--- src/rtl/inst_pkg.sv ---
// Shared instruction/ALU encodings. Also holds the FSM state type for the
// iterative mul/div responder.
package inst_pkg;

    typedef enum logic [4:0] {
        ADD  = 5'd0,
        SUB  = 5'd1,
        SLL  = 5'd2,
        SLT  = 5'd3,
        SLTU = 5'd4,
        XOR  = 5'd5,
        SRL  = 5'd6,
        SRA  = 5'd7,
        OR   = 5'd8,
        AND  = 5'd9,
        MUL  = 5'd10,
        DIV  = 5'd11,
        REM  = 5'd12
    } alu_op_t;

    typedef enum logic [1:0] {
        IDLE = 2'd0,
        BUSY = 2'd1,
        DONE = 2'd2
    } muldiv_state_t;

endpackage

--- src/rtl/muldiv_div_step.sv ---
// One restoring-division iteration: shift the next dividend bit into the
// partial remainder, subtract the divisor if it fits, shift the quotient bit in.
module muldiv_div_step #(
    parameter int WIDTH = 32
) (
    input  logic [WIDTH-1:0] rem,
    input  logic [WIDTH-1:0] quo,
    input  logic [WIDTH-1:0] dvsr,
    output logic [WIDTH-1:0] rem_nxt,
    output logic [WIDTH-1:0] quo_nxt
);

    logic [WIDTH:0] part;
    logic           ge;

    // quo carries the unconsumed dividend bits at the top and quotient bits at the bottom
    assign part    = {rem, quo[WIDTH-1]};
    assign ge      = part >= {1'b0, dvsr};
    assign rem_nxt = ge ? (part[WIDTH-1:0] - dvsr) : part[WIDTH-1:0];
    assign quo_nxt = {quo[WIDTH-2:0], ge};

endmodule

--- src/rtl/muldiv_unit.sv ---
// Iterative unsigned MUL/DIV/REM responder, one bit per cycle, with
// valid/ready handshakes on both request and response.
module muldiv_unit
    import inst_pkg::*;
#(
    parameter int WIDTH = 32
) (
    input  logic             clk,
    input  logic             rst,
    input  logic             req_valid,
    output logic             req_ready,
    input  logic [4:0]       req_op,
    input  logic [WIDTH-1:0] req_a,
    input  logic [WIDTH-1:0] req_b,
    output logic             resp_valid,
    input  logic             resp_ready,
    output logic [WIDTH-1:0] resp_data,
    output logic             busy
);

    localparam int CNT_W = $clog2(WIDTH) + 1;

    muldiv_state_t    state;
    logic [CNT_W-1:0] cnt;
    logic [4:0]       op_q;
    // MUL: acc=partial product, opa=multiplicand, opb=multiplier
    // DIV/REM: acc=partial remainder, opa=divisor, opb=dividend/quotient
    logic [WIDTH-1:0] acc, opa, opb;

    logic             idle, in_mul, in_div, in_rem, go_iter;
    logic [4:0]       s_op;
    logic [WIDTH-1:0] s_acc, s_a, s_b;
    logic [WIDTH-1:0] mul_acc, mul_a, mul_b, div_rem, div_quo;
    logic [WIDTH-1:0] nxt_acc, nxt_a, nxt_b, fin, fast;

    assign idle       = (state == IDLE);
    assign req_ready  = idle;
    assign resp_valid = (state == DONE);
    assign busy       = !idle;

    assign in_mul  = (req_op == MUL);
    assign in_div  = (req_op == DIV);
    assign in_rem  = (req_op == REM);
    assign go_iter = in_mul || ((in_div || in_rem) && (req_b != '0));

    // The first iteration runs on the acceptance edge straight from the request
    // operands, so the datapath inputs are muxed between request and registers.
    assign s_op  = idle ? req_op : op_q;
    assign s_acc = idle ? '0 : acc;
    assign s_a   = idle ? (in_mul ? req_a : req_b) : opa;
    assign s_b   = idle ? (in_mul ? req_b : req_a) : opb;

    assign mul_acc = s_acc + (s_b[0] ? s_a : '0);
    assign mul_a   = {s_a[WIDTH-2:0], 1'b0};
    assign mul_b   = {1'b0, s_b[WIDTH-1:1]};

    muldiv_div_step #(.WIDTH(WIDTH)) u_div_step (
        .rem     (s_acc),
        .quo     (s_b),
        .dvsr    (s_a),
        .rem_nxt (div_rem),
        .quo_nxt (div_quo)
    );

    assign nxt_acc = (s_op == MUL) ? mul_acc : div_rem;
    assign nxt_a   = (s_op == MUL) ? mul_a   : s_a;
    assign nxt_b   = (s_op == MUL) ? mul_b   : div_quo;
    assign fin     = (s_op == MUL) ? mul_acc : ((s_op == DIV) ? div_quo : div_rem);

    always_comb begin
        fast = '0;
        if (in_div)      fast = '1;
        else if (in_rem) fast = req_a;
    end

    always_ff @(posedge clk) begin
        if (rst) begin
            state     <= IDLE;
            cnt       <= '0;
            op_q      <= '0;
            acc       <= '0;
            opa       <= '0;
            opb       <= '0;
            resp_data <= '0;
        end else begin
            case (state)
                IDLE: if (req_valid) begin
                    op_q <= req_op;
                    if (go_iter) begin
                        state <= BUSY;
                        cnt   <= CNT_W'(WIDTH);
                        acc   <= nxt_acc;
                        opa   <= nxt_a;
                        opb   <= nxt_b;
                    end else begin
                        state     <= DONE;
                        resp_data <= fast;
                    end
                end
                BUSY: begin
                    cnt <= cnt - 1'b1;
                    acc <= nxt_acc;
                    opa <= nxt_a;
                    opb <= nxt_b;
                    // counter reaching 1 on this edge means the WIDTH-th iteration just ran
                    if (cnt == CNT_W'(2)) begin
                        state     <= DONE;
                        resp_data <= fin;
                    end
                end
                DONE: if (resp_ready) state <= IDLE;
                default: state <= IDLE;
            endcase
        end
    end

endmodule

--- config.mk ---
export PLATFORM = asap7
export DESIGN_NAME = muldiv_unit
export DESIGN_NICKNAME = d
export VERILOG_FILES = /design/src/rtl/inst_pkg.sv /design/src/rtl/muldiv_div_step.sv /design/src/rtl/muldiv_unit.sv
export SDC_FILE = /design/constraint.sdc
export NUM_CORES = 1
export LEC_CHECK = 0
export BUFFER_PORTS_ARGS = -buffer_cell BUFx2_ASAP7_75t_R
export CAP_MARGIN = 30
export CORE_MARGIN = 1
export CORE_UTILIZATION = 48
export CORNER = TC
export CTS_CLUSTER_DIAMETER = 15
export DETAILED_ROUTE_END_ITERATION = 12
export HOLD_SLACK_MARGIN = 6.0
export PLACE_DENSITY = 0.67
export REMOVE_ABC_BUFFERS = 1
export SLEW_MARGIN = 20
export SYNTH_ARGS = -nofsm -noshare
export SYNTH_HDL_FRONTEND = slang
export SYNTH_SLANG_ARGS = --single-unit
export TNS_END_PERCENT = 50
--- constraint.sdc ---
# times in ps, capacitances in fF
create_clock -name clk -period 920 [get_ports clk]
set_input_delay 46 -clock clk [delete_from_list [all_inputs] [get_ports clk]]
set_output_delay 46 -clock clk [all_outputs]
set_load 1 [all_outputs]
==> Implementation_results.wiki, run 1 <==
{| class="wikitable"
! Metric !! Value
|-
| Status || complete, no violations
|-
| Final total power || around 1700 uW
|-
| Worst Hold End || resp_data[29]
|-
| Avg Cell Area, Syn || between 0.1 and 0.15 um^2
|-
| Cell depth of the worst min-delay path || 3
|-
| Routed vias/inst || a little over 9
|-
| Beginning of the worst register-to-register path || state[1]
|-
| Pre-CTS setup slack || ~170 ps
|-
| Share of total power in combinational logic || 0.645
|-
| Global-route wire length before repair || 11500 um
|-
| All-Layer GR Usage || 0.151
|-
| Internal power of the cells || 932 uW
|-
| Detailed Routing Iterations Pass 1 || 4
|-
| Synthesis-stage register bit count || 141
|-
| Crit start category || flip-flop
|-
| Number of library cell types mapped by synthesis || 56
|-
| Library cell with the highest instance count after synthesis || AO21x1
|-
| Deepest level of the CTS H-tree || 4
|-
| Root Driver || BUFx8
|-
| Power density over the cells || 6360 nW/um^2
|-
| Critical-path cell with the highest stage delay || NOR2x1
|-
| Remaining routing DRC violations || 0
|-
| Area growth from synthesis to final layout || 3.76%
|-
| Routed length on M4 || 1100 um
|-
| Clock tree from TritonCTS || done
|-
| FF-to-FF End || acc[30]
|-
| Wire per inst || about 3.3 um
|-
| Buffers on Ports || 107
|-
| CTS Hold Buffers Added || 8
|-
| Max Clk Rate || 1340 MHz
|-
| Clock buffer count from CTS || 17
|-
| Worst slew margin || 0.142
|-
| Clk_skew || between 9 and 10 ps
|-
| Commonest cells in the synthesized netlist || AO21x1 (277), AND2x2 (211), NAND2x1 (189)
|-
| Routed Wire Length || 7910 um
|-
| Die span in x || approximately 25 um
|-
| Highest net fanout along the worst path || 49
|-
| Number of max-cap violations || 0
|-
| Number of clock sinks || 141
|-
| Post-synth ARST share || 0
|-
| Iteration-0 DRC Markers || between 600 and 700
|-
| Worst supply voltage drop on vdd || between 2 and 2.5 mV
|-
| Hold Crit Start || req_a[29]
|-
| Post_cts resized || 0
|-
| Largest area contributor in the synthesized netlist || DFFHQNx1
|-
| Sequential share of the synthesized area || 0.163
|-
| Critical path required time || just under 1000 ps
|-
| Switching power as a share of total power || 0.439
|-
| Number of nets in the layout || 2301
|-
| Longest Clk Path Bufs || 2
|-
| Post-route minimum period || 747 ps
|-
| Critical path capture point type || flip-flop
|-
| HP Class || input pin to flip-flop
|-
| Number of top-level pins || between 100 and 150
|-
| Clock Power Share || 0.162
|-
| Final ANT Viol Nets || 0
|-
| M3 WL || around 3800 um
|-
| Number of post-CTS setup repair buffers || 0
|-
| Last weighted congestion value of the routability-driven placer || around 0.65
|-
| Power spent charging and discharging nets || 731 uW
|-
| Setup repair after global routing missed its margin || false
|-
| Clock transition time at the flip-flop clock pins of the worst setup and hold paths || approximately 13 ps
|-
| Reg2reg setup slack || 173 ps
|-
| Worst Reg-to-Reg Cells || 14
|-
| Layout cell share with drive strength beyond 1 || 0.398
|-
| Most frequently used flop master after synthesis || DFFHQNx1
|-
| Sequential group share of total power || 0.192
|-
| Type of the worst setup path || flip-flop to flip-flop
|-
| Cells taking the most area after synthesis || DFFHQNx1 (16%), AO21x1 (9.6%), OA211x2 (7.5%), AND2x2 (7.3%), NAND2x1 (6.6%)
|-
| Die Footprint || 620 um^2
|-
| Maximum number of pins on one net before global-route repair || 95
|-
| Pins over their slew limit || 0
|-
| Post-route clock period utilization || 0.812
|-
| Actual transition at the worst max-transition pin || ~270 ps
|-
| Initial Util || 0.486
|-
| Critical Path AT || ~800 ps
|-
| Delay contributed by the slowest stage of the critical path || 98 ps
|-
| Gate Count Post-Synth || approximately 2200
|-
| Share of the synthesized area in the top cell type || 0.163
|-
| Leakage power || ~0.24 uW
|-
| Ordered list of cells on the worst path || NAND2x2 -> INVx3 -> BUFx3 -> AO21x1 -> AO32x1 -> NOR3x1 -> AND5x1 -> AND5x1 -> AO21x1 -> NOR2x1 -> OR4x1 -> OA21x2 -> OA211x2 -> AOI211x1
|-
| Number of global-route vias before repair || approximately 19000
|-
| Final Setup Violations || 0
|-
| Final HPWL from detailed placement || 5620 um
|-
| Final sum of negative setup slack || 0 ps
|-
| Worst setup slack after layout || between 150 and 200 ps
|-
| Total count of hold-check failures in the final report || 0
|-
| Number of fillers in the final layout || 2740
|-
| Skew-Pair Late Insertion Delay || about 87 ps
|-
| Number of warnings reported in the yosys synthesis log || 1
|-
| Chip height || about 25 um
|-
| Row count || between 80 and 90
|-
| Synth Cell Area || between 200 and 300 um^2
|-
| Total gr overflow || 0
|-
| Area of the core || around 520 um^2
|-
| Antenna Cells || 0
|-
| Wire length the detailed router placed on M2 || around 2700 um
|-
| Vias after detailed routing || roughly 22000
|}
per-layer routing:
metal  track usage  part of all wire  vias up
M3           0.305              0.48     1968
M4          0.0444              0.14      241
M5          0.0405             0.034       12
M2           0.344              0.34    12232
M1               -                 -     7976
M7               0           0.00076        -
M6               0            0.0013        3
critical path, delay by kind of cell (launching register included):
family / cells / cell delay (ps)
flops: 1 / 60
compound gates: 6 / 191
simple gates: 6 / 312
buf+inv: 2 / 136
sequential cells by signal, indices dropped and copies added, names as in the netlist:
register   count
resp_data     32
acc           32
cnt            6
opb           32
state          2
opa           32
op_q           5
cells by family (layout without fill, tap and decap cells):
| group | Yosys count | in the layout | synth area share |
|---|---|---|---|
| buffers and inverters | 346 | 339 | 0.0875 |
| AOI/OAI and AO/OA | 799 | 799 | 0.360 |
| adders and majority gates | 32 | 32 | 0.0173 |
| DFF | 141 | 141 | 0.163 |
| xor gates and xnor gates | 123 | 123 | 0.0791 |
| and+or+nand+nor | 805 | 805 | 0.293 |
power groups by stage:
stage	sequential (uW)	clock (uW)	combinational, uW
final	320	270	1070
after global routing	322	277	1100
after CTS	319	271	1050
after floorplan	320	0	919
after detailed placement	324	0	1050
after global placement	324	0	1050
placed cells by master (no fill, tap or decap), types with 6 or more instances in the layout:
cell type	instances
XOR2x2	24
AO21x1	276
AOI211x1	34
NOR2x1	55
AO33x2	8
AND3x1	106
XNOR2x2	86
OR4x1	20
OA21x2	89
BUFx3	24
OA211x2	162
NAND3x1	16
AO221x1	41
DFFHQNx1	141
NAND2x1	189
OR3x1	102
AND5x1	8
OR2x2	54
AOI22x1	6
BUFx16f	16
XNOR2x1	12
AND2x2	211
BUFx2	116
AO32x1	37
INVx1	158
MAJx2	30
AO22x1	11
AOI21x1	67
AO211x2	6
NOR3x1	6
OAI21x1	26
AND4x1	19
INVx3	6
cell type report:
| type | instances | area (um^2) | share of cell area |
|---|---|---|---|
| clock buffers | 27 | 7.65 | 0.0293 |
| clock inverters | 5 | 0.365 | 0.00139 |
| inverters | 162 | 7.16 | 0.0274 |
| multi-input cells | 1759 | 189 | 0.722 |
| flip-flops and latches | 141 | 41.1 | 0.157 |
| well taps | 168 | 4.90 | 0.0187 |
| repair buffers | 145 | 11.4 | 0.0437 |
through the flow:
stage	instance area, um^2	cells	hold WS [ps]	util
2_1_floorplan	237	2062	41.7	-
5_1_grt	261	2407	8.08	0.504
4_1_cts	261	2407	6.91	0.504
3_5_place_dp	253	2367	55.2	0.488
3_3_place_gp	253	2367	55.2	0.488
6_report	261	2407	10.6	0.504
worst max path at each step:
stage / from / to / slack (ps)
global route: state[1] / acc[30] / 158
floorplan: state[1] / resp_data[1] / -458
finish: state[1] / acc[30] / 173
global placement: req_op[1] / resp_data[30] / 177
CTS: state[1] / acc[30] / 191
detailed placement: req_op[1] / resp_data[30] / 166
Note: power is estimated with default switching activity, not from simulation.
==> inputs of run 2 (changes only) <==
PLACE_DENSITY = 0.7   (was 0.67)
clock period = 615 ps   (was 920 ps; I/O delays follow)
==> run 2 against run 1 <==
Net effect:
- sequential share of layout area is 0.67 points lower
- die area stayed put
- combinational power up 59%
- global-route usage up 0.10 points
- worst hold slack lost 1.8 ps
- largest cell class unchanged
- largest power group unchanged
==> Implementation_results.wiki, run 2 (same netlist as run 1, synthesis figures left out) <==
{| class="wikitable"
! Metric !! Value
|-
| Longest Clk Path Bufs || 2
|-
| Iteration-0 DRC Markers || 802
|-
| Skew-Pair Late Insertion Delay || roughly 92 ps
|-
| Worst slew margin || 0.380
|-
| Setup repair after global routing missed its margin || true
|-
| Root Driver || BUFx8
|-
| Delay contributed by the slowest stage of the critical path || a little over 60 ps
|-
| Critical-path cell with the highest stage delay || DFFHQNx1
|-
| Post-Layout Inst Area || 273 um^2
|-
| Clock transition time at the flip-flop clock pins of the worst setup and hold paths || roughly 13 ps
|-
| Highest-count cells in the layout ignoring fill and taps || AO21x1 (276), AND2x2 (211), NAND2x1 (189), OA211x2 (162), INVx1 (157)
|-
| Wire per inst || 3.15 um
|-
| Detailed Routing Iterations Pass 1 || 5
|-
| Deepest level of the CTS H-tree || 4
|-
| Ordered list of cells on the worst path || NAND2x2 -> BUFx3 -> INVx3 -> BUFx10 -> BUFx6f -> AO21x1 -> AO32x1 -> AND4x1 -> OR3x1 -> BUFx3 -> AND2x2 -> AO221x1 -> AOI211x1 -> XNOR2x2 -> AO221x1 -> AO21x1 -> AND3x2 -> BUFx2
|-
| Post-route minimum period || 614 ps
|-
| Buffers on Ports || 107
|-
| M4 Use GR || 0.0489
|-
| Final Setup Violations || 0
|-
| Global-route wire length before repair || between 10000 and 15000 um
|-
| Smallest hold slack || about 9 ps
|-
| Footprint of the multi-input gates || 189 um^2
|-
| Routed vias/inst || just over 9
|-
| Critical path required time || about 690 ps
|-
| GR M2 Demand/Resource || 0.346
|-
| Antenna Cells || 0
|-
| Crit start category || flip-flop
|-
| Sum of buffers and inverters on the critical path || 6
|-
| Number of nets in the layout || about 2400
|-
| HP Class || input pin to flip-flop
|-
| Remaining routing DRC violations || 0
|-
| Routed Wire Length || roughly 8000 um
|-
| Vias after detailed routing || between 20000 and 25000
|-
| Pins over their slew limit || 0
|-
| Status || complete, no violations
|-
| Post-DP Area || about 260 um^2
|-
| Most heavily used metal layer in global routing || M2
|-
| Critical path capture point type || flip-flop
|-
| Max Clk Rate || 1630 MHz
|-
| Worst supply voltage drop on vdd || roughly 3.1 mV
|-
| Area growth from synthesis to final layout || 8.39%
|-
| Area of the core || ~520 um^2
|-
| Maximum number of pins on one net before global-route repair || between 70 and 80
|-
| Kind of cell with the highest combined delay on the critical path || compound AO/OA/AOI/OAI gates
|-
| All-Layer GR Usage || 0.152
|-
| Die span in x || approximately 25 um
|-
| Layout cell share with drive strength beyond 1 || 0.432
|-
| Row count || between 80 and 90
|-
| Number of clock sinks || approximately 140
|-
| GR M3 Demand/Resource || 0.306
|-
| Type of the worst setup path || flip-flop to flip-flop
|-
| Critical Path AT || 687 ps
|-
| Leakage power || roughly 0.26 uW
|-
| Chip height || between 20 and 25 um
|-
| Number of max-cap violations || 0
|-
| Number of global-route vias before repair || approximately 20000
|-
| Clock buffer count from CTS || 17
|-
| Total count of hold-check failures in the final report || 0
|-
| Storage element area || a little over 40 um^2
|-
| Die Footprint || 620 um^2
|-
| Last weighted congestion value of the routability-driven placer || 0.657
|-
| Power density over the cells || approximately 9400 nW/um^2
|-
| Actual transition at the worst max-transition pin || ~200 ps
|-
| Total gr overflow || 0
|-
| Final ANT Viol Nets || 0
|-
| Clock tree from TritonCTS || done
|-
| Post-route clock period utilization || 0.999
|-
| Most common cell after layout, fill and taps aside || AO21x1
|-
| Clk_skew || about 16 ps
|-
| Number of top-level pins || approximately 110
|-
| Initial Util || 0.486
|-
| Number of fillers in the final layout || approximately 2700
|-
| Final HPWL from detailed placement || 5790 um
|-
| Highest net fanout along the worst path || a little over 70
|}
[run 2: changes by cell type in the layout (fill, tap and decap cells not counted)]
cell,previous run,this run
BUFx3,24,106
NAND3x1,16,15
BUFx10,4,6
OR3x2,2,4
BUFx2,116,141
NAND3x2,1,2
INVx3,6,4
BUFx24,3,2
INVx2,3,4
INVx5,0,2
OR3x1,102,100
BUFx6f,5,20
BUFx12f,0,1
INVx1,158,157
[run 2: layout make-up]
class,count,area share
clock inverter,5,0.00155
multi-input combinational,1759,0.692
tap,168,0.0179
clock buffer,27,0.0267
sequential,141,0.151
inverter,162,0.0263
timing repair buffer,269,0.0850
[run 2: stage by stage]
stage	instances	TNS [ps]	utilization	setup slack, ps	power (uW)
detailed placement	2455	-19.5	0.505	-10.2	2130
CTS	2517	0	0.524	1.66	2520
global route	2531	-8.72	0.527	-3.43	2630
global placement	2455	-4.08	0.505	-4.08	2120
floorplan	2062	-96192	-	-763	1850
finish	2531	0	0.527	0.828	2570
[run 2: timing repair]
action                                  in CTS  in global routing
endpoints found under the hold margin       27                  2
endpoints found under the setup margin       0                 33
setup buffers                                0                 12
resized for setup                            0                  5
hold buffers                                30                  2
[run 2: report_power, final]
group          leakage [uW]  switching, uW  internal, uW
Sequential           0.0315           87.1           390
Clock                0.0118            136           252
Combinational         0.220            892           813
Total                 0.263           1110          1460
[run 2: path summary, 6_finish.rpt]
path,to,slack (ps),start,depth (start not counted)
worst max-delay path,resp_data[23],0.8,state[0],18
worst max register to register,resp_data[23],0.8,state[0],18
worst min register to register,resp_data[1],59,resp_data[1],1
worst min-delay path,resp_data[21],9,req_a[21],5
[run 2: per-layer routing]
metal  up-vias  routed length, um
M1        8222                  -
M2       12461               2620
M3        2287               3830
M4         234               1260
M5          10                237
M6           2                  8
M7           -                  6
[run 2: worst reg2reg max path, stage delays in order, from the launching register on]
cell,delay [ps]
DFFHQNx1,62
NAND2x2,35
BUFx3,28
INVx3,8
BUFx10,35
BUFx6f,72
AO21x1,41
AO32x1,32
AND4x1,18
OR3x1,33
BUFx3,23
AND2x2,20
AO221x1,35
AOI211x1,37
XNOR2x2,39
AO221x1,26
AO21x1,18
AND3x2,28
BUFx2,18
==> inputs of run 3 (changes only) <==
ABC_AREA = 1   (was not set)
==> run 3 against run 2 <==
Net effect:
- worst hold slack improved by 2.1 ps
- core utilization decreased by 0.43 points
- combinational power decreased by 60%
- setup slack improved by 2.4 ps
- sequential share of layout area decreased by 0.20 points
- sequential cell count unchanged
- routed wire length decreased by 15%
- power decreased by 45%
- register-to-register slack improved by 2 ps
- sequential power decreased by 29%
- via count decreased by 9.5%
- largest cell class unchanged
- highest routed layer is now M5
==> Implementation_results.wiki, run 3 <==
{| class="wikitable"
! Metric !! Value
|-
| Status || complete, no violations
|-
| Beginning of the worst register-to-register path || state[0]
|-
| Final sum of negative setup slack || 0 ps
|-
| Total gr overflow || 0
|-
| Compound-gate portion of the synthesized area || 0.361
|-
| Basic-gate share of the synthesized area counting and, or, nand and nor cells || 0.309
|-
| Routed vias/inst || 7.80
|-
| Ordered list of cells on the worst path || AND2x4 -> BUFx10 -> NOR2x1 -> AOI21x1 -> XOR2x2 -> AOI21x1 -> OAI21x1 -> AOI21x1 -> NOR2x1 -> OAI21x1 -> NAND2x2 -> BUFx8 -> NOR2x2 -> AOI21x1 -> AOI21x1 -> OAI21x1 -> AOI21x1 -> BUFx2
|-
| Pins over their slew limit || 0
|-
| Post-route minimum period || between 600 and 700 ps
|-
| All-Layer GR Usage || 0.128
|-
| Dominant combinational cell family by area after synthesis || compound AO/OA/AOI/OAI gates
|-
| Die span in x || ~25 um
|-
| Crit start category || flip-flop
|-
| Maximum number of pins on one net before global-route repair || roughly 110
|-
| Deepest level of the CTS H-tree || 4
|-
| Fraction of synthesized cell area in xor and xnor cells || 0.0613
|-
| Synthesis-stage register bit count || 141
|-
| Cell depth of the worst min-delay path || 5
|-
| Highest-count cells in the layout ignoring fill and taps || INVx1 (318), NAND2x1 (308), AOI21x1 (271), NOR2x1 (266), AO21x1 (190)
|-
| Worst slew margin || 0.253
|-
| Row count || 85
|-
| Share of the synthesized area in the top cell type || 0.160
|-
| Worst supply voltage drop on vdd || around 1.9 mV
|-
| Commonest cells in the synthesized netlist || INVx1 (325), NAND2x1 (310), NOR2x1 (278)
|-
| HP Class || input pin to flip-flop
|-
| Number of library cell types mapped by synthesis || 40
|-
| Type of the worst setup path || flip-flop to flip-flop
|-
| Clock tree from TritonCTS || done
|-
| Hold Crit Start || req_a[4]
|-
| Post-Layout Cell Count || ~2700
|-
| Setup repair after global routing missed its margin || true
|-
| Post-synth ARST share || 0
|-
| Delay contributed by the slowest stage of the critical path || between 60 and 70 ps
|-
| Area growth from synthesis to final layout || 7.86%
|-
| Die Footprint || 631 um^2
|-
| Most frequent cell on the critical path || AOI21x1
|-
| Final total power || ~1400 uW
|-
| Reg2reg setup slack || about 3.3 ps
|-
| Critical Path AT || between 600 and 700 ps
|-
| FF-to-FF End || resp_data[23]
|-
| Global-route wire length before repair || between 10000 and 15000 um
|-
| Vias after detailed routing || between 20000 and 25000
|-
| Critical-path cell with the highest stage delay || DFFHQNx1
|-
| Iteration-0 DRC Markers || 336
|-
| Number of max-cap violations || 0
|-
| Avg Cell Area, Syn || 0.106 um^2
|-
| Critical path required time || 683 ps
|-
| Most frequently used flop master after synthesis || DFFHQNx1
|-
| Leakage power || 0.255 uW
|-
| Number of top-level pins || 108
|-
| Final ANT Viol Nets || 0
|-
| Skew-Pair Late Insertion Delay || between 80 and 90 ps
|-
| Routed Wire Length || 6750 um
|-
| Root Driver || BUFx8
|-
| Adder-Cell Fraction of Synth Area || 0.00825
|-
| Critical path capture point type || flip-flop
|-
| Power density over the cells || 5150 nW/um^2
|-
| Cells after DPL || between 2000 and 3000
|-
| Initial Util || 0.485
|-
| Max Clk Rate || 1630 MHz
|-
| Longest Clk Path Bufs || 2
|-
| Detailed Routing Iterations Pass 1 || 4
|-
| Number of warnings reported in the yosys synthesis log || 1
|-
| Clk_skew || 10.2 ps
|-
| Worst Hold End || resp_data[4]
|-
| Largest area contributor in the synthesized netlist || DFFHQNx1
|-
| Number of clock sinks || about 140
|-
| Cells taking the most area after synthesis || DFFHQNx1 (16%), AOI21x1 (12%), NAND2x1 (11%), NOR2x1 (9.5%), OAI21x1 (7.3%)
|-
| Total count of hold-check failures in the final report || 0
|-
| Clock transition time at the flip-flop clock pins of the worst setup and hold paths || 13 ps
|-
| Final Setup Violations || 0
|-
| Buffers on Ports || approximately 110
|-
| Last weighted congestion value of the routability-driven placer || approximately 0.65
|-
| Actual transition at the worst max-transition pin || between 200 and 250 ps
|-
| Most common cell after layout, fill and taps aside || INVx1
|-
| Antenna Cells || 0
|-
| Wire per inst || 2.51 um
|-
| Number of nets in the layout || approximately 2600
|-
| Highest net fanout along the worst path || 50
|-
| Post-route clock period utilization || 0.995
|-
| Layout cell share with drive strength beyond 1 || 0.283
|-
| Gate Count Post-Synth || around 2400
|-
| Synth Cell Area || between 200 and 300 um^2
|-
| Number of global-route vias before repair || around 19000
|-
| Clock buffer count from CTS || 17
|-
| Final HPWL from detailed placement || roughly 5000 um
|-
| Area of the core || between 500 and 600 um^2
|-
| Remaining routing DRC violations || 0
|-
| Sequential share of the synthesized area || 0.160
|-
| Chip height || roughly 25 um
|-
| Library cell with the highest instance count after synthesis || INVx1
|-
| Worst Reg-to-Reg Cells || 18
|}
-- run 3: cell count changes after synthesis, moves of 83 or more --
| cell | before | now |
|---|---|---|
| AO21x1 | 277 | 191 |
| AOI21x1 | 67 | 271 |
| OAI21x1 | 26 | 161 |
| AND2x2 | 211 | 121 |
| NAND2x1 | 189 | 310 |
| NOR2x1 | 55 | 278 |
| INVx1 | 159 | 325 |
| OA211x2 | 162 | 23 |
| XNOR2x2 | 86 | 3 |
-- run 3: metal layers --
metal,routed length [um],up-vias,track usage
M5,173,0,0.0296
M7,0,-,0
M3,3320,1361,0.259
M1,-,8042,-
M6,0,0,0
M2,2510,11483,0.301
M4,744,132,0.0290
-- run 3: worst max-delay path by stage --
stage               from       endpoint  slack (ps)  cells after the start
2_1_floorplan   state[0]   resp_data[4]       -1027                     12
3_3_place_gp   req_op[0]        acc[17]          52                     21
3_5_place_dp   req_op[0]        acc[17]          44                     21
4_1_cts         state[0]  resp_data[22]          30                     17
5_1_grt         state[0]  resp_data[23]          -6                     18
6_report        state[0]  resp_data[23]           3                     18
-- run 3: timing repair --
action | in CTS | in global routing
resized for setup | 0 | 19
endpoints found under the setup margin | 0 | 4
setup buffers | 0 | 12
endpoints found under the hold margin | 34 | 2
hold buffers | 38 | 2
-- run 3: stage by stage --
stage | hold slack, ps | cell area [um^2] | setup WS (ps) | util
final | 10.9 | 277 | 3.27 | 0.523
after global placement | 55.4 | 263 | 51.8 | 0.498
after detailed placement | 55.0 | 263 | 43.8 | 0.498
after floorplan | 25.5 | 246 | -1027 | -
after global routing | 6.54 | 277 | -6.39 | 0.523
after CTS | 6.65 | 274 | 30.0 | 0.518
-- run 3: power breakdown --
| group | internal [uW] | total [uW] | switching (uW) |
|---|---|---|---|
| clock | 264 | 404 | 140 |
| combinational | 271 | 680 | 408 |
| sequential | 322 | 341 | 19.6 |
-- run 3: kinds of logic (layout without fill, tap and decap cells) --
group / Yosys count / in the layout
and+or+nand+nor: 856 / 856
DFF: 141 / 141
xor gates and xnor gates: 98 / 98
adders and majority gates: 15 / 15
AOI/OAI and AO/OA: 847 / 847
buffers and inverters: 454 / 566
-- run 3: layout make-up --
type	count	area, um^2
fillers	2818	253
flip-flops and latches	141	41.1
multi-input cells	1816	191
repair buffers	203	17.0
clock inverters	7	0.685
clock buffers	25	7.42
inverters	331	14.8
well taps	170	4.96
-- run 3: critical path, delay by kind of cell, from the launching register on --
kind	cells	cell delay, ps
DFF	1	64
buffers and inverters	3	93
AOI/OAI and AO/OA	9	202
xor gates and xnor gates	1	44
and+or+nand+nor	5	118
